===== config.mk =====
export PLATFORM = ihp-sg13g2
export DESIGN_NAME = axil_cmd_master_flat
export DESIGN_NICKNAME = d
export VERILOG_FILES = /design/src/rtl/axil_cmd_master_if.sv /design/src/rtl/axil_cmd_master.sv /design/src/flat_wrapper.sv
export SDC_FILE = /design/constraint.sdc
export NUM_CORES = 1
export LEC_CHECK = 0
export ABC_AREA = 1
export BUFFER_PORTS_ARGS = -buffer_cell sg13g2_buf_1
export CAP_MARGIN = 20
export CORE_MARGIN = 18
export CORE_UTILIZATION = 45
export DETAILED_ROUTE_END_ITERATION = 12
export PLACE_DENSITY = 0.82
export SKIP_LAST_GASP = 1
export SLEW_MARGIN = 40
export SYNTH_ARGS = -nofsm -noshare
export SYNTH_HDL_FRONTEND = slang
export SYNTH_SLANG_ARGS = --single-unit

===== constraint.sdc =====
create_clock -name clk_main_a0 -period 2.3 [get_ports clk_main_a0]
set_clock_uncertainty 0.05 [all_clocks]
set_input_delay 0 -clock clk_main_a0 [delete_from_list [all_inputs] [get_ports clk_main_a0]]
set_output_delay 0 -clock clk_main_a0 [all_outputs]
set_load 0.03 [all_outputs]

===== src/rtl/axil_cmd_master_if.sv =====
// axil_cmd_master_if: AXI-Lite signal bundle between the command master and an OCL-style slave
// Ports (signals): AW (awaddr/awvalid/awready), W (wdata/wstrb/wvalid/wready),
// B (bresp/bvalid/bready), AR (araddr/arvalid/arready), R (rdata/rresp/rvalid/rready).
// Modports: master drives valids/payloads and bready/rready; slave drives the rest.
interface axil_cmd_master_if #(
  parameter int ADDR_W = 32,
  parameter int DATA_W = 32
);
  logic [ADDR_W-1:0]   awaddr;
  logic                awvalid;
  logic                awready;
  logic [DATA_W-1:0]   wdata;
  logic [DATA_W/8-1:0] wstrb;
  logic                wvalid;
  logic                wready;
  logic [1:0]          bresp;
  logic                bvalid;
  logic                bready;
  logic [ADDR_W-1:0]   araddr;
  logic                arvalid;
  logic                arready;
  logic [DATA_W-1:0]   rdata;
  logic [1:0]          rresp;
  logic                rvalid;
  logic                rready;
  modport master (
    output awaddr, awvalid, wdata, wstrb, wvalid, bready, araddr, arvalid, rready,
    input  awready, wready, bresp, bvalid, arready, rdata, rresp, rvalid
  );
  modport slave (
    input  awaddr, awvalid, wdata, wstrb, wvalid, bready, araddr, arvalid, rready,
    output awready, wready, bresp, bvalid, arready, rdata, rresp, rvalid
  );
endinterface


===== src/rtl/axil_cmd_master.sv =====
// axil_cmd_master: single-outstanding AXI-Lite initiator driven by a command/response stream
// Ports:
//   clk_main_a0, rst_main_n        clock, asynchronous active-low reset
//   i_cmd_* / o_cmd_ready          command stream (write flag, address, data, strobes)
//   o_rsp_* / i_rsp_ready          response stream (write echo, read data, resp, timeout flag)
//   m_axi                          AXI-Lite master port (axil_cmd_master_if.master)
//   o_wr_count, o_rd_count         completed writes/reads, wrapping
//   o_err_count                    completed transactions with nonzero resp, saturating
module axil_cmd_master #(
  parameter int ADDR_W  = 32,
  parameter int DATA_W  = 32,
  parameter int TIMEOUT = 1024
) (
  input  logic                clk_main_a0,
  input  logic                rst_main_n,
  input  logic                i_cmd_valid,
  output logic                o_cmd_ready,
  input  logic                i_cmd_write,
  input  logic [ADDR_W-1:0]   i_cmd_addr,
  input  logic [DATA_W-1:0]   i_cmd_wdata,
  input  logic [DATA_W/8-1:0] i_cmd_wstrb,
  output logic                o_rsp_valid,
  input  logic                i_rsp_ready,
  output logic                o_rsp_write,
  output logic [DATA_W-1:0]   o_rsp_rdata,
  output logic [1:0]          o_rsp_resp,
  output logic                o_rsp_timeout,
  axil_cmd_master_if.master   m_axi,
  output logic [31:0]         o_wr_count,
  output logic [31:0]         o_rd_count,
  output logic [15:0]         o_err_count
);
  localparam int PW = $clog2(TIMEOUT + 1);
  typedef enum logic [2:0] {IDLE, WR, WR_RESP, RD_ADDR, RD_DATA, RSP} state_t;
  state_t              r_state;
  logic                r_cmd_ready;
  logic                r_awvalid;
  logic                r_wvalid;
  logic                r_bready;
  logic                r_arvalid;
  logic                r_rready;
  logic                r_rsp_valid;
  logic                r_write;
  logic                r_timeout;
  logic [ADDR_W-1:0]   r_addr;
  logic [DATA_W-1:0]   r_wdata;
  logic [DATA_W/8-1:0] r_wstrb;
  logic [DATA_W-1:0]   r_rdata;
  logic [1:0]          r_resp;
  logic [PW-1:0]       r_phase;
  logic [31:0]         r_wr_count;
  logic [31:0]         r_rd_count;
  logic [15:0]         r_err_count;
  logic                w_wait;
  logic                w_aw_done;
  logic                w_w_done;
  assign w_wait    = r_state inside {WR, WR_RESP, RD_ADDR, RD_DATA};
  // A write channel is finished when its beat was already taken or is being taken now.
  assign w_aw_done = !r_awvalid || m_axi.awready;
  assign w_w_done  = !r_wvalid || m_axi.wready;
  assign o_cmd_ready   = r_cmd_ready;
  assign o_rsp_valid   = r_rsp_valid;
  assign o_rsp_write   = r_write;
  assign o_rsp_rdata   = r_rdata;
  assign o_rsp_resp    = r_resp;
  assign o_rsp_timeout = r_timeout;
  assign o_wr_count    = r_wr_count;
  assign o_rd_count    = r_rd_count;
  assign o_err_count   = r_err_count;
  assign m_axi.awaddr  = r_addr;
  assign m_axi.awvalid = r_awvalid;
  assign m_axi.wdata   = r_wdata;
  assign m_axi.wstrb   = r_wstrb;
  assign m_axi.wvalid  = r_wvalid;
  assign m_axi.bready  = r_bready;
  assign m_axi.araddr  = r_addr;
  assign m_axi.arvalid = r_arvalid;
  assign m_axi.rready  = r_rready;
  always_ff @(posedge clk_main_a0 or negedge rst_main_n) begin
    if (!rst_main_n) begin
      r_state     <= IDLE;
      r_cmd_ready <= 1'b0;
      r_awvalid   <= 1'b0;
      r_wvalid    <= 1'b0;
      r_bready    <= 1'b0;
      r_arvalid   <= 1'b0;
      r_rready    <= 1'b0;
      r_rsp_valid <= 1'b0;
      r_write     <= 1'b0;
      r_timeout   <= 1'b0;
      r_addr      <= '0;
      r_wdata     <= '0;
      r_wstrb     <= '0;
      r_rdata     <= '0;
      r_resp      <= '0;
      r_phase     <= '0;
      r_wr_count  <= '0;
      r_rd_count  <= '0;
      r_err_count <= '0;
    end else begin
      // Phase counter parks at TIMEOUT; the flag is sticky for the transaction while AXI keeps waiting.
      if (w_wait && r_phase != PW'(TIMEOUT)) r_phase <= r_phase + PW'(1);
      if (w_wait && r_phase == PW'(TIMEOUT)) r_timeout <= 1'b1;
      case (r_state)
        IDLE: begin
          if (r_cmd_ready && i_cmd_valid) begin
            r_cmd_ready <= 1'b0;
            r_write     <= i_cmd_write;
            r_addr      <= i_cmd_addr;
            r_wdata     <= i_cmd_wdata;
            r_wstrb     <= i_cmd_wstrb;
            r_timeout   <= 1'b0;
            r_phase     <= '0;
            r_awvalid   <= i_cmd_write;
            r_wvalid    <= i_cmd_write;
            r_arvalid   <= !i_cmd_write;
            r_state     <= i_cmd_write ? WR : RD_ADDR;
          end else begin
            r_cmd_ready <= 1'b1;
          end
        end
        WR: begin
          if (m_axi.awready) r_awvalid <= 1'b0;
          if (m_axi.wready) r_wvalid <= 1'b0;
          if (w_aw_done && w_w_done) begin
            r_bready <= 1'b1;
            r_phase  <= '0;
            r_state  <= WR_RESP;
          end
        end
        WR_RESP: begin
          if (m_axi.bvalid) begin
            r_bready <= 1'b0;
            r_resp   <= m_axi.bresp;
            r_rdata  <= '0;
            r_state  <= RSP;
          end
        end
        RD_ADDR: begin
          if (m_axi.arready) begin
            r_arvalid <= 1'b0;
            r_rready  <= 1'b1;
            r_phase   <= '0;
            r_state   <= RD_DATA;
          end
        end
        RD_DATA: begin
          if (m_axi.rvalid) begin
            r_rready <= 1'b0;
            r_rdata  <= m_axi.rdata;
            r_resp   <= m_axi.rresp;
            r_state  <= RSP;
          end
        end
        RSP: begin
          // First RSP cycle folds the captured resp into the counters so they change together with rsp_valid.
          if (!r_rsp_valid) begin
            r_rsp_valid <= 1'b1;
            if (r_write) r_wr_count <= r_wr_count + 32'd1;
            else r_rd_count <= r_rd_count + 32'd1;
            if (r_resp != 2'b00 && r_err_count != 16'hFFFF) r_err_count <= r_err_count + 16'd1;
          end else if (i_rsp_ready) begin
            r_rsp_valid <= 1'b0;
            r_cmd_ready <= 1'b1;
            r_state     <= IDLE;
          end
        end
        default: r_state <= IDLE;
      endcase
    end
  end
endmodule


===== src/flat_wrapper.sv =====
// flat-port wrapper written by rule: the top's interface ports become plain ports
module axil_cmd_master_flat 
#(
  parameter int ADDR_W  = 32,
  parameter int DATA_W  = 32,
  parameter int TIMEOUT = 1024
)
  (clk_main_a0, rst_main_n, i_cmd_valid, o_cmd_ready, i_cmd_write, i_cmd_addr, i_cmd_wdata, i_cmd_wstrb, o_rsp_valid, i_rsp_ready, o_rsp_write, o_rsp_rdata, o_rsp_resp, o_rsp_timeout, o_wr_count, o_rd_count, o_err_count, m_axi_awaddr, m_axi_awvalid, m_axi_wdata, m_axi_wstrb, m_axi_wvalid, m_axi_bready, m_axi_araddr, m_axi_arvalid, m_axi_rready, m_axi_awready, m_axi_wready, m_axi_bresp, m_axi_bvalid, m_axi_arready, m_axi_rdata, m_axi_rresp, m_axi_rvalid);
  axil_cmd_master_if #(.ADDR_W(ADDR_W), .DATA_W(DATA_W)) m_axi_i ();
  input  logic clk_main_a0;
  input  logic rst_main_n;
  input  logic i_cmd_valid;
  output logic o_cmd_ready;
  input  logic i_cmd_write;
  input  logic [ADDR_W-1:0] i_cmd_addr;
  input  logic [DATA_W-1:0] i_cmd_wdata;
  input  logic [DATA_W/8-1:0] i_cmd_wstrb;
  output logic o_rsp_valid;
  input  logic i_rsp_ready;
  output logic o_rsp_write;
  output logic [DATA_W-1:0] o_rsp_rdata;
  output logic [1:0] o_rsp_resp;
  output logic o_rsp_timeout;
  output logic [31:0] o_wr_count;
  output logic [31:0] o_rd_count;
  output logic [15:0] o_err_count;
  output wire logic [$bits(m_axi_i.awaddr)-1:0] m_axi_awaddr;
  output wire logic [$bits(m_axi_i.awvalid)-1:0] m_axi_awvalid;
  output wire logic [$bits(m_axi_i.wdata)-1:0] m_axi_wdata;
  output wire logic [$bits(m_axi_i.wstrb)-1:0] m_axi_wstrb;
  output wire logic [$bits(m_axi_i.wvalid)-1:0] m_axi_wvalid;
  output wire logic [$bits(m_axi_i.bready)-1:0] m_axi_bready;
  output wire logic [$bits(m_axi_i.araddr)-1:0] m_axi_araddr;
  output wire logic [$bits(m_axi_i.arvalid)-1:0] m_axi_arvalid;
  output wire logic [$bits(m_axi_i.rready)-1:0] m_axi_rready;
  input wire logic [$bits(m_axi_i.awready)-1:0] m_axi_awready;
  input wire logic [$bits(m_axi_i.wready)-1:0] m_axi_wready;
  input wire logic [$bits(m_axi_i.bresp)-1:0] m_axi_bresp;
  input wire logic [$bits(m_axi_i.bvalid)-1:0] m_axi_bvalid;
  input wire logic [$bits(m_axi_i.arready)-1:0] m_axi_arready;
  input wire logic [$bits(m_axi_i.rdata)-1:0] m_axi_rdata;
  input wire logic [$bits(m_axi_i.rresp)-1:0] m_axi_rresp;
  input wire logic [$bits(m_axi_i.rvalid)-1:0] m_axi_rvalid;
  assign m_axi_awaddr = m_axi_i.awaddr;
  assign m_axi_awvalid = m_axi_i.awvalid;
  assign m_axi_wdata = m_axi_i.wdata;
  assign m_axi_wstrb = m_axi_i.wstrb;
  assign m_axi_wvalid = m_axi_i.wvalid;
  assign m_axi_bready = m_axi_i.bready;
  assign m_axi_araddr = m_axi_i.araddr;
  assign m_axi_arvalid = m_axi_i.arvalid;
  assign m_axi_rready = m_axi_i.rready;
  assign m_axi_i.awready = m_axi_awready;
  assign m_axi_i.wready = m_axi_wready;
  assign m_axi_i.bresp = m_axi_bresp;
  assign m_axi_i.bvalid = m_axi_bvalid;
  assign m_axi_i.arready = m_axi_arready;
  assign m_axi_i.rdata = m_axi_rdata;
  assign m_axi_i.rresp = m_axi_rresp;
  assign m_axi_i.rvalid = m_axi_rvalid;
  axil_cmd_master #(.ADDR_W(ADDR_W), .DATA_W(DATA_W), .TIMEOUT(TIMEOUT)) u_core (.clk_main_a0(clk_main_a0), .rst_main_n(rst_main_n), .i_cmd_valid(i_cmd_valid), .o_cmd_ready(o_cmd_ready), .i_cmd_write(i_cmd_write), .i_cmd_addr(i_cmd_addr), .i_cmd_wdata(i_cmd_wdata), .i_cmd_wstrb(i_cmd_wstrb), .o_rsp_valid(o_rsp_valid), .i_rsp_ready(i_rsp_ready), .o_rsp_write(o_rsp_write), .o_rsp_rdata(o_rsp_rdata), .o_rsp_resp(o_rsp_resp), .o_rsp_timeout(o_rsp_timeout), .m_axi(m_axi_i), .o_wr_count(o_wr_count), .o_rd_count(o_rd_count), .o_err_count(o_err_count));
endmodule

* Word level (Yosys, flattened, before mapping)
Index checks and enable logic that the tools add are counted.
** Storage, ports and cells
- Register bits :: 205
** Operators by class
- $add $sub $neg :: 4
- Eq/ne operators :: 17
- Mux-type cells :: 43
- Bitwise gates (word level) :: 2
- Reductions and logical operators :: 31
** Operators by type and width (count)
- adder 32 x 1 -> 32 bit, second input constant :: 2
- two-way mux 32 bit :: 2
- case mux 32 bit (2 select lines) :: 1
- two-way mux 11 bit :: 4
- case mux 11 bit (3 select lines) :: 1
- AND reduction 3 bit :: 10
- two-way mux 3 bit :: 7
- case mux 3 bit (6 select lines) :: 1
- two-way mux 1 bit :: 17
- adder 16 x 1 -> 16 bit, second input constant :: 1
- inequality test 16 bit, second input constant :: 1
- inequality test 2 bit, second input constant :: 7
- nonzero test 2 bit :: 7
- case mux 1 bit (2 select lines) :: 6
- adder 11 x 1 -> 11 bit, second input constant :: 1
- == test 11 bit, second input constant :: 1
- inequality test 11 bit, second input constant :: 1
- AND reduction 7 bit :: 1
- == test 3 x 2 -> 1 bit, second input constant :: 2
- == test 3 bit, second input constant :: 2
- two-way mux 2 bit :: 3
- logical AND 1 bit :: 5
- inequality test 2 x 1 -> 1 bit, second input constant :: 2
- case mux 2 bit (2 select lines) :: 1
- other kinds (7) :: 11

* Longest topological paths before layout
Gate-level depths: netlist of run 1.
- Depth in word-level cells :: 6
- Depth in mapped cells :: 20
- Gate-level depth less buffers :: 19

* Worst setup path before layout of run 1
OpenSTA, ideal clock, no wires.
- Path kind :: reg-to-reg
- Start :: reg u_core.r_state[1]
- End :: reg u_core.r_rd_count[15], in the netlist u_core.o_rd_count[15]
- Library setup time :: 126 ps
- Arrival time :: 1892 ps
- Setup slack :: 232 ps
- Cell stages (with the launch flop) :: 19
- Path buffers :: 1
- Clock period less this slack :: 2068 ps
- Path through :: dfrbpq_1 -> inv_8 -> nand3_1 -> buf_4 -> nor3_2 -> nand2b_2 -> nor2b_1 -> nand2_1 -> nor2b_1 -> nand2_1 -> nor2b_1 -> nand2_1 -> nor2b_1 -> nand2_1 -> nor2b_1 -> nand2_1 -> nor2b_2 -> nand3_1 -> xnor2_1
** Between the ends
- Word-level cells in the longest chain between the ends :: 2
** Ends and longest elaborated chain
- start, declared :: RTL line axil_cmd_master.sv:35 : state_t r_state;
- start signal, assigned :: RTL line axil_cmd_master.sv:117 : r_state <= i_cmd_write ? WR : RD_ADDR;
- == test 3 bit :: RTL line axil_cmd_master.sv:104 : case (r_state)
- AND reduction 3 bit (no source line)
- end signal, assigned :: RTL line axil_cmd_master.sv:160 : else r_rd_count <= r_rd_count + 32'd1;
- end, declared :: RTL line axil_cmd_master.sv:52 : logic [31:0] r_rd_count;
Every way passes these cells.
A chain may end at the register's enable or synchronous reset.

* Final worst setup path of run 1
- Start :: reg u_core.r_state[0]
- End :: reg u_core.r_wr_count[31], in the netlist u_core.o_wr_count[31]
** Between the ends
- Word-level cells in the longest chain between the ends :: 2
** Ends and longest elaborated chain
- == test 3 bit :: RTL line axil_cmd_master.sv:104
- AND reduction 3 bit (no source line)
- end signal, assigned :: RTL line axil_cmd_master.sv:159 : if (r_write) r_wr_count <= r_wr_count + 32'd1;
- end, declared :: RTL line axil_cmd_master.sv:51 : logic [31:0] r_wr_count;
Every way passes these cells.

==> impl_results.md, run 1 <==
* Final setup fails at 0
* First-pass GRT wire length at 61.4 mm
* Combinational family with the most area after synthesis: simple AND/OR/NAND/NOR gates
* Worst vdd ir at 7.14 mV
* HPWL Detailed at 29.0 mm
* Post-synthesis net count at about 900
* Register area share after synthesis at a little over three fifths
* Initial DRC Count at around 440
* First-pass DRT Iterations at 4
* Simple-Gate Fraction of Synth Area at between 10% and 20%
* Buffers on Ports at roughly 340
* Crit path kind: reg -> reg
* Metal3 Wirelength at between 15 and 20 mm
* Cells after Synth at 793
* Sink Count at 205
* Starting Density at 45.8%
* NumNets Final at 1,420
* # rows at 49
* Count of final max-slew check failures at 0
* Final Cell Area at between 20,000 and 25,000 sq um
* Die Span Y at around 220 microns
* Via density at 5.82
* Overall power after layout at approximately 0.014 W
* Final non-filler cell total at 1,307
* Num CTS Buffers at 31
* Post-route ant nets at 0
* Fin util at 63.2%
* Worst path required time at 2.42 ns
* Synth top area share at 63.3%
* Routed wl Metal4 at between 2 and 2.5 mm
* Wire per inst at ~32 microns
* CTS clk-pin slew, worst paths at 0.03 ns
* DP Area at 18,500 sq um
* Worst Setup End Kind: register
* Tmin final at 2.14 ns
* DR vias at 7,605
* Post-Syn Area per Cell at 20.0 sq um
* Final Wtd Congestion at approximately 0.63
* Slowest Stage Delay on Critical Path at 0.24 ns
* Critical path cell sequence: nand3_1, buf_4, nor3_2, buf_2, inv_1, nor3_2, nand2_1, nor2b_1, nand2_2, nor3_2, nand2_1, nor2b_2, nand2_2, nor3_2, nand2_1, xnor2_1
* Tap cells at 0
* Placed cell count at 1,149
* Initial antenna violation count at 0
* Final hold viol count at 0
* Slew margin rel. at 82.8%
* Cell Area, Synth at roughly 16,000 sq um
* Synth Register Bits at 205
* Mux cell area share after synthesis at 7.78%
* Cell taking the most area after synthesis: dfrbpq_1
* Largest net degree at the start of global routing at 9
* CP Launch Type: register
* R2r setup slk at roughly 0.16 ns
* Crit path buffers/inverters at 3
* Hold Crit Depth at 5
* H-tree levels at 2
* CTS Root Cell: buf_8
* Final WL at 41.3 mm
* Core region area at 34,700 sq um
* Unrepaired setup endpoints after global routing: true
* Min-Delay Path Class: in -> reg
* Synth cell count leaders: dfrbpq_1, inv_1, mux2_1, nand2_1, buf_1
* Static leakage power at 980 nW
* TritonCTS clock tree: done
* Max cap viols at 0
* Io pins at 337
* Cell area power density at 621 nW/um^2
* Crit Path Max Fanout at 6
* Outcome: finished, final reports clean
* GRT Resource Usage Total at 10.6%
* Die width at ~220 microns
* Final Cycle Share at 93.1%
* Arr. time, crit path at between 2 and 2.5 ns
* Metal2 WL at 21.2 mm
* Worst path slowest cell: dfrbpq_1
* Max Fclk at 0.467 GHz
* Max-fanout violation count at 0
* Area growth syn-to-layout at 38.2%
* Worst skew pair latency at 0.29 ns
* Vias in the first global route at roughly 7,800
* DRC at 0
* Most frequent CP cell: nor3_2
* CP top delay family: simple AND/OR/NAND/NOR gates
* Number of cells on the worst reg-to-reg path at 16
* Top post-synthesis cells by area: dfrbpq_1, mux2_1, xnor2_1, inv_1, nand2_1
* Ys Warns at 1
* Longest Clk Path Bufs at 3
* Ant. Diodes at 0
* Count leader, synth: dfrbpq_1
* Xor-xnor portion of the synthesized cell area at 5.12%
* Synth Flop Type: dfrbpq_1
* GR Overflow Total at 0
* Compound-cell area share of the yosys netlist at 4.79%
* DIE AREA at between 50,000 and 60,000 sq um
* Fraction of layout cells with a size suffix above 1 at 7.04%
* Synth cell types at 27
* Slew @ Worst Pin at 0.432 ns
* Critical path depth at 16
==> repair_timing <==
| action | CTS | global route |
|---|---|---|
| pin swaps | 2 | 6 |
| setup buffers | 2 | 10 |
| endpoints found under the hold margin | 111 | 0 |
| hold buffers | 112 | 0 |
| setup endpoints to repair | 10 | 29 |
| resized for setup | 2 | 22 |
==> placed cells by master, fill, tap and decap left out, drive strengths merged <==
cell type and n:
buf 457, dfrbpq 205, dlygate4sd3 112, inv 87
mux2 68, nand2 63, o21ai 45, nand3 45
nor2 43, a21oi 36, xnor2 36, nor2b 33
nor3 29, xor2 20, nand2b 9, nand4 8
nor4 7, a21o 2, and2 1, nand3b 1
==> report_power, final <==
group	internal, W	switching (W)
registers	0.00633	0.000494
clock network	0.00195	0.00100
logic	0.00129	0.00255
==> registers in the layout, indices dropped and copies added (netlist names) <==
signal / cells
u_core.m_axi.araddr: 32
u_core.m_axi.wdata: 32
u_core.o_rd_count: 32
u_core.o_rsp_rdata: 32
u_core.o_wr_count: 32
u_core.o_err_count: 16
u_core.r_phase: 11
u_core.m_axi.wstrb: 4
u_core.r_state: 3
u_core.o_rsp_resp: 2
u_core.m_axi.arvalid: 1
u_core.m_axi.awvalid: 1
u_core.m_axi.bready: 1
u_core.m_axi.rready: 1
u_core.m_axi.wvalid: 1
u_core.o_cmd_ready: 1
u_core.o_rsp_timeout: 1
u_core.o_rsp_valid: 1
u_core.o_rsp_write: 1
==> worst paths after layout <==
kind / start / to
worst min-delay path: m_axi_rvalid / u_core.m_axi.rready$_DFFE_PN0P_
worst max-delay path: u_core.r_state[0]$_DFFE_PN0P_ / u_core.o_wr_count[31]$_DFFE_PN0P_
worst max register to register: u_core.r_state[0]$_DFFE_PN0P_ / u_core.o_wr_count[31]$_DFFE_PN0P_
min in group asynchronous: rst_main_n / u_core.r_phase[3]$_DFF_PN0_
max in group asynchronous: rst_main_n / u_core.m_axi.araddr[6]$_DFFE_PN0P_
worst min register to register: u_core.o_wr_count[31]$_DFFE_PN0P_ / u_core.o_wr_count[31]$_DFFE_PN0P_
==> layer usage <==
layer   vias to the layer above  global-route usage (%)  share of wire [%]
Metal5                        -                       0                  0
Metal4                        0                   0.792                5.0
Metal3                      269                    16.3                 44
Metal2                     3574                    26.5                 51
Metal1                     3762                       -                  -
==> kinds of logic after synthesis <==
logic type,Yosys count
AO/OA/AOI/OAI,83
XOR/XNOR,56
buffers and inverters,142
flip-flops,205
multiplexers,68
AND/OR/NAND/NOR,239
==> stage by stage <==
step	hold slack [ns]	setup TNS (ns)	worst slack [ns]
floorplan	0.0222	0	0.232
global placement	0.113	0	0.0832
detailed placement	0.111	-0.452	-0.0898
CTS	0.0225	0	0.00772
global route	0.0283	-0.0136	-0.00689
finish	0.0272	0	0.160
==> worst reg2reg max path: stages, from the launching register on <==
cell,delay (ns)
dfrbpq_1,0.24
nand3_1,0.11
buf_4,0.10
nor3_2,0.11
buf_2,0.12
inv_1,0.06
nor3_2,0.13
nand2_1,0.10
nor2b_1,0.13
nand2_2,0.10
nor3_2,0.13
nand2_1,0.13
nor2b_2,0.11
nand2_2,0.10
nor3_2,0.12
nand2_1,0.08
xnor2_1,0.09
==> layout make-up <==
class / instances / area (sq um)
Multi-Input combinational cell: 446 / 4990
Timing Repair Buffer: 535 / 5000
Inverter: 87 / 486
Sequential cell: 205 / 10000
Clock buffer: 34 / 1410
Fill cell: 1583 / 12700
(Power assumes the default switching activity.)
==> run 2: changes to the inputs <==
==> constraint.sdc (replaced) <==
create_clock -name clk_main_a0 -period 2.55 [get_ports clk_main_a0]
set_clock_uncertainty 0.05 [all_clocks]
set_input_delay 0 -clock clk_main_a0 [delete_from_list [all_inputs] [get_ports clk_main_a0]]
set_output_delay 0 -clock clk_main_a0 [all_outputs]
set_load 0.03 [all_outputs]
==> run 2 against run 1 <==
  * Clock-buffer cell count unchanged
  * Register-to-register slack improved by 0.03 ns
  * Combinational power decreased by 12%
  * First-iteration DRC count decreased by 18%
  * Total power decreased by 10%
  * Clock power decreased by 9.2%
  * Largest cell class unchanged
  * Critical path type unchanged
  * Worst hold slack improved by 0.0042 ns
  * Global-route usage decreased by 0.42 points
  * Die area unchanged
  * Sequential share of layout area increased by 0.47 points
  * Highest routed layer unchanged
  * Via count decreased by 2.7%
  * Fmax decreased by 9.2%
==> impl_results.md, run 2 (synthesis gave the netlist of run 1 again) <==
* Initial antenna violation count at 0
* Max Fclk at 0.424 GHz
* Arr. time, crit path at around 2.5 ns
* Max-fanout violation count at 0
* CTS clk-pin slew, worst paths at approximately 0.03 ns
* Hold path startpoint: m_axi_rvalid
* GRT Resource Usage Total at 10.2%
* DIE AREA at 50,100 sq um
* Worst skew pair latency at 0.30 ns
* Worst Setup End Kind: register
* Slew margin rel. at 85.9%
* Critical path cell sequence: nand3_1, buf_4, nor3_2, nand3_1, nor2_1, nand2_1, nor2_1, nand2_1, nor2_2, nand2_1, nor2_2, nand2_2, nor2_2, nand2_2, nor2_2, nand3_1, xnor2_1
* Routed wl Metal4 at 1.32 mm
* Min-Delay Path Class: in -> reg
* TritonCTS clock tree: done
* Worst vdd ir at 12.5 mV
* Crit Path Max Fanout at 6
* Buffers on Ports at 336
* NumNets Final at 1,409
* Outcome: finished, final reports clean
* Worst path required time at 2.67 ns
* Vias in the first global route at 7,630
* Io pins at 337
* Die width at between 200 and 250 microns
* Final Wtd Congestion at about 0.63
* Metal2 WL at ~21 mm
* Num CTS Buffers at 31
* Fraction of layout cells with a size suffix above 1 at 4.48%
* Crit path kind: reg -> reg
* GR Overflow Total at 0
* Post-route ant nets at 0
* RR Startpoint: u_core.r_state[0]$_DFFE_PN0P_
* Sink Count at 205
* Final Cycle Share at 92.4%
* Slowest Stage Delay on Critical Path at around 0.24 ns
* Final setup fails at 0
* Area of the multi-input gates at around 4900 sq um
* # rows at 49
* CP Launch Type: register
* First-pass DRT Iterations at 4
* Commonest non-fill, non-tap cells in the layout: buf_1, dfrbpq_1, dlygate4sd3_1
* Crit path launch: u_core.r_state[0]$_DFFE_PN0P_
* Setup_tns at 0 ns
* DRC at 0
* Most frequent CP cell: nor2_2
* H-tree levels at 2
* Count of final max-slew check failures at 0
* Starting Density at 45.8%
* # fillers at 1,589
* Sequential cell area at roughly 10,000 sq um
* Commonest non-fill, non-tap cell in the layout: buf_1
* Ant. Diodes at 0
* Static leakage power at 994 nW
* Longest Clk Path Bufs at 3
* Slew @ Worst Pin at 0.352 ns
* Metal3 Wirelength at 17.6 mm
* Worst path slowest cell: dfrbpq_1
* Largest net degree at the start of global routing at 9
* Initial DRC Count at 366
* Tmin final at 2.36 ns
* Wire per inst at 30.6 microns
* Final hold viol count at 0
* First-pass GRT wire length at 59.3 mm
* Max cap viols at 0
* Via density at about 5.7
* Core region area at around 35,000 sq um
* Cell area power density at 563 nW/um^2
* Tap cells at 0
* Final WL at 39.7 mm
* CTS Root Cell: buf_8
* Die Span Y at around 220 microns
* Fin util at between 60% and 70%
* Area growth syn-to-layout at 36.8%
* HPWL Detailed at 27.8 mm
* DR vias at 7,401
[run 2: critical path: cells and delay by family, from the launching register on]
family	cells	cell delay, ns
XOR/XNOR	1	0.11
buffers and inverters	1	0.11
flip-flops	1	0.24
AND/OR/NAND/NOR	15	1.74
[run 2: final timing paths]
path                                                      endpoint  slack, ns  cells past startpoint
min in group asynchronous        u_core.o_rd_count[24]$_DFFE_PN0P_       0.14                      2
worst max-delay path             u_core.o_wr_count[19]$_DFFE_PN0P_       0.19                     17
max in group asynchronous       u_core.m_axi.wdata[25]$_DFFE_PN0P_       1.73                      4
worst min-delay path               u_core.m_axi.rready$_DFFE_PN0P_       0.03                      5
worst max register to register   u_core.o_wr_count[19]$_DFFE_PN0P_       0.19                     17
worst min register to register   u_core.o_wr_count[31]$_DFFE_PN0P_       0.23                      1
[run 2: per-stage QoR]
stage          hold slack, ns  instance area [sq um]  worst slack, ns  cells  power [W]
6_report               0.0314                  21700            0.194   1296     0.0122
5_1_grt                0.0487                  21700          -0.0573   1296     0.0126
4_1_cts                0.0321                  21600           0.0510   1290     0.0121
3_3_place_gp            0.113                  18400            0.150   1144    0.00922
2_1_floorplan          0.0222                  15900            0.482    793    0.00826
3_5_place_dp            0.114                  18400           0.0513   1144    0.00930
[run 2: layout make-up]
class	count	area share (%)
clock buffers	34	6.50
inverters	87	2.24
multi-input cells	446	22.6
flip-flops and latches	205	46.3
repair buffers	524	22.3
[run 2: repair_timing]
action                                  CTS  global route
hold buffers                            112             0
setup buffers                             0             6
endpoints found under the hold margin   110             0
resized for setup                         0             1
endpoints found under the setup margin    0            15
[run 2: power breakdown]
| group | switching, W | internal (W) | total (W) |
|---|---|---|---|
| registers | 0.000437 | 0.00571 | 0.00615 |
| logic | 0.00226 | 0.00113 | 0.00339 |
| clock network | 0.000918 | 0.00176 | 0.00268 |
| total | 0.00362 | 0.00860 | 0.0122 |
[run 2: routing by layer]
layer   GRT usage (%)  part of all wire (%)
Metal3           15.8                    44
Metal4          0.496                   3.3
Metal2           25.4                    52
Metal5              0                     0
==> run 3: changes to the inputs <==
--- a/config.mk
+++ b/config.mk
@@ -12,6 +12,7 @@
 export CORE_UTILIZATION = 45
 export DETAILED_ROUTE_END_ITERATION = 12
 export PLACE_DENSITY = 0.82
+export RECOVER_POWER = 25
 export SKIP_LAST_GASP = 1
 export SLEW_MARGIN = 40
 export SYNTH_ARGS = -nofsm -noshare
==> run 3 against run 2 <==
  * Fmax did not move
  * Global-route usage did not move
  * Total power did not move
  * Combinational power barely moved
  * Worst setup slack did not move
  * Sequential share of layout area barely moved
  * Clock power barely moved
  * Critical endpoint unchanged
  * Largest power group unchanged
==> impl_results.md, run 3 (synthesis gave the netlist of run 1 again) <==
* Final hold viol count at 0
* DP Area at around 18,000 sq um
* Area growth syn-to-layout at 36.8%
* Fraction of layout cells with a size suffix above 1 at under 10%
* Count of final max-slew check failures at 0
* HPWL Detailed at 27.8 mm
* Die width at 224 microns
* Worst skew pair latency at 0.30 ns
* Final Cycle Share at 92.4%
* Final non-filler cell total at 1,296
* Outcome: finished, final reports clean
* PnR worst setup slack at between 0.15 and 0.2 ns
* Ant. Diodes at 0
* Final WL at 39.7 mm
* Buffers on Ports at 336
* First-pass GRT wire length at 59.3 mm
* Initial antenna violation count at 0
* Most frequent CP cell: nor2_2
* Worst path slowest cell: dfrbpq_1
* Routed wl Metal4 at 1.32 mm
* Commonest non-fill, non-tap cell in the layout: buf_1
* Final setup fails at 0
* Hold Crit Depth at 5
* Number of cells on the worst reg-to-reg path at 17
* Hold_ws at 0.0314 ns
* Arr. time, crit path at 2.48 ns
* First-pass DRT Iterations at 4
* Wire per inst at 30.6 microns
* Slew margin rel. at 85.9%
* Slew @ Worst Pin at 0.352 ns
* DRC at 0
* DIE AREA at 50,100 sq um
* Io pins at ~340
* Static leakage power at 994 nW
* Cell area power density at 563 nW/um^2
* TritonCTS clock tree: done
* Vias in the first global route at between 7,000 and 8,000
* Starting Density at 45.8%
* Core region area at approximately 35,000 sq um
* Slowest Stage Delay on Critical Path at roughly 0.24 ns
* Crit path buffers/inverters at 1
* Worst vdd ir at 12.5 mV
* Post-route ant nets at 0
* CTS clk-pin slew, worst paths at ~0.030 ns
* Worst path required time at roughly 2.7 ns
* CP Launch Type: register
* Metal3 Wirelength at 17.6 mm
* Largest net degree at the start of global routing at 9
* Hold path startpoint: m_axi_rvalid
* Crit Path Max Fanout at 6
* GRT Resource Usage Total at between 10% and 20%
* CP top delay family: simple AND/OR/NAND/NOR gates
* H-tree levels at 2
* Initial DRC Count at 365
* Num CTS Buffers at 31
* Worst Setup End Kind: register
* NumNets Final at 1,409
* Pre-CTS setup slack at between 0.05 and 0.06 ns
* Die Span Y at around 220 microns
* GR Overflow Total at 0
* Longest Clk Path Bufs at 3
* Sink Count at 205
* Tap cells at 0
* Commonest non-fill, non-tap cells in the layout: buf_1, dfrbpq_1, dlygate4sd3_1
* Final Wtd Congestion at 0.629
* Max cap viols at 0
* Critical path cell sequence: nand3_1, buf_4, nor3_2, nand3_1, nor2_1, nand2_1, nor2_1, nand2_1, nor2_2, nand2_1, nor2_2, nand2_2, nor2_2, nand2_2, nor2_2, nand3_1, xnor2_1
* Max-fanout violation count at 0
* Placed cell count at between 1,000 and 1,500
* Final Cell Area at 21,700 sq um
* Tmin final at roughly 2.4 ns
* # rows at between 40 and 50
* Max Fclk at 0.424 GHz
* Destination of the worst hold path: u_core.m_axi.rready$_DFFE_PN0P_
* RR Startpoint: u_core.r_state[0]$_DFFE_PN0P_
* CTS Root Cell: buf_8
* DR vias at between 7,000 and 8,000
* Metal2 WL at 20.8 mm
* Min-Delay Path Class: in -> reg
* Via density at 5.71
* R2r setup slk at around 0.19 ns
* Reg-to-reg endpoint: u_core.o_wr_count[19]$_DFFE_PN0P_
* Crit path kind: reg -> reg
==> run 3: cell count changes in the layout (fill, tap and decap cells not counted) <==
cell / before / now
buf_2: 2 / 1
buf_1: 408 / 409
==> run 3: worst max-delay path by stage <==
stage / start / depth (start not counted) / slack (ns) / endpoint
2_1_floorplan: u_core.r_state[1]$_DFFE_PN0P_ / 18 / 0.48 / u_core.o_rd_count[15]$_DFFE_PN0P_
3_3_place_gp: u_core.r_state[1]$_DFFE_PN0P_ / 17 / 0.15 / u_core.o_rd_count[15]$_DFFE_PN0P_
3_5_place_dp: u_core.r_state[1]$_DFFE_PN0P_ / 17 / 0.05 / u_core.o_rd_count[15]$_DFFE_PN0P_
4_1_cts: u_core.r_state[1]$_DFFE_PN0P_ / 17 / 0.05 / u_core.o_rd_count[15]$_DFFE_PN0P_
5_1_grt: u_core.r_state[0]$_DFFE_PN0P_ / 18 / -0.06 / u_core.o_rd_count[15]$_DFFE_PN0P_
6_report: u_core.r_state[0]$_DFFE_PN0P_ / 17 / 0.19 / u_core.o_wr_count[19]$_DFFE_PN0P_
==> run 3: report_power, final <==
group | switching [W] | internal (W) | total [W]
clock | 0.000918 | 0.00176 | 0.00268
combinational | 0.00226 | 0.00113 | 0.00339
sequential | 0.000437 | 0.00571 | 0.00615
total | 0.00362 | 0.00860 | 0.0122
==> run 3: worst register-to-register path, stage delays in order (launching register included) <==
cell	delay, ns
dfrbpq_1	0.24
nand3_1	0.12
buf_4	0.11
nor3_2	0.17
nand3_1	0.17
nor2_1	0.13
nand2_1	0.10
nor2_1	0.12
nand2_1	0.12
nor2_2	0.09
nand2_1	0.10
nor2_2	0.10
nand2_2	0.08
nor2_2	0.09
nand2_2	0.09
nor2_2	0.13
nand3_1	0.13
xnor2_1	0.11
==> run 3: final cells by class <==
class	instances	area, sq um
fill	1590	13000
sequential	205	10000
multi-input combinational	446	4910
timing repair buffer	524	4840
clock buffer	34	1410
inverter	87	486
==> run 3: timing repair <==
item                                    CTS  global route
endpoints found under the setup margin    0            15
hold buffers                            112             0
hold endpoints to repair                110             0
gates resized for setup                   0             1
setup buffers                             0             6
==> run 3: metal layers <==
layer | vias up | GRT usage, % | share of wire (%)
Metal5 | - | 0 | 0
Metal4 | 0 | 0.496 | 3.3
Metal3 | 173 | 15.8 | 44
Metal2 | 3494 | 25.4 | 52
Metal1 | 3737 | - | -
==> run 3: through the flow <==
stage,total power [W],setup TNS (ns),util (%)
2_1_floorplan,0.00826,0,-
3_5_place_dp,0.00930,0,53.0
4_1_cts,0.0121,0,62.4
6_report,0.0122,0,62.6
5_1_grt,0.0126,-0.115,62.6
3_3_place_gp,0.00922,0,53.0
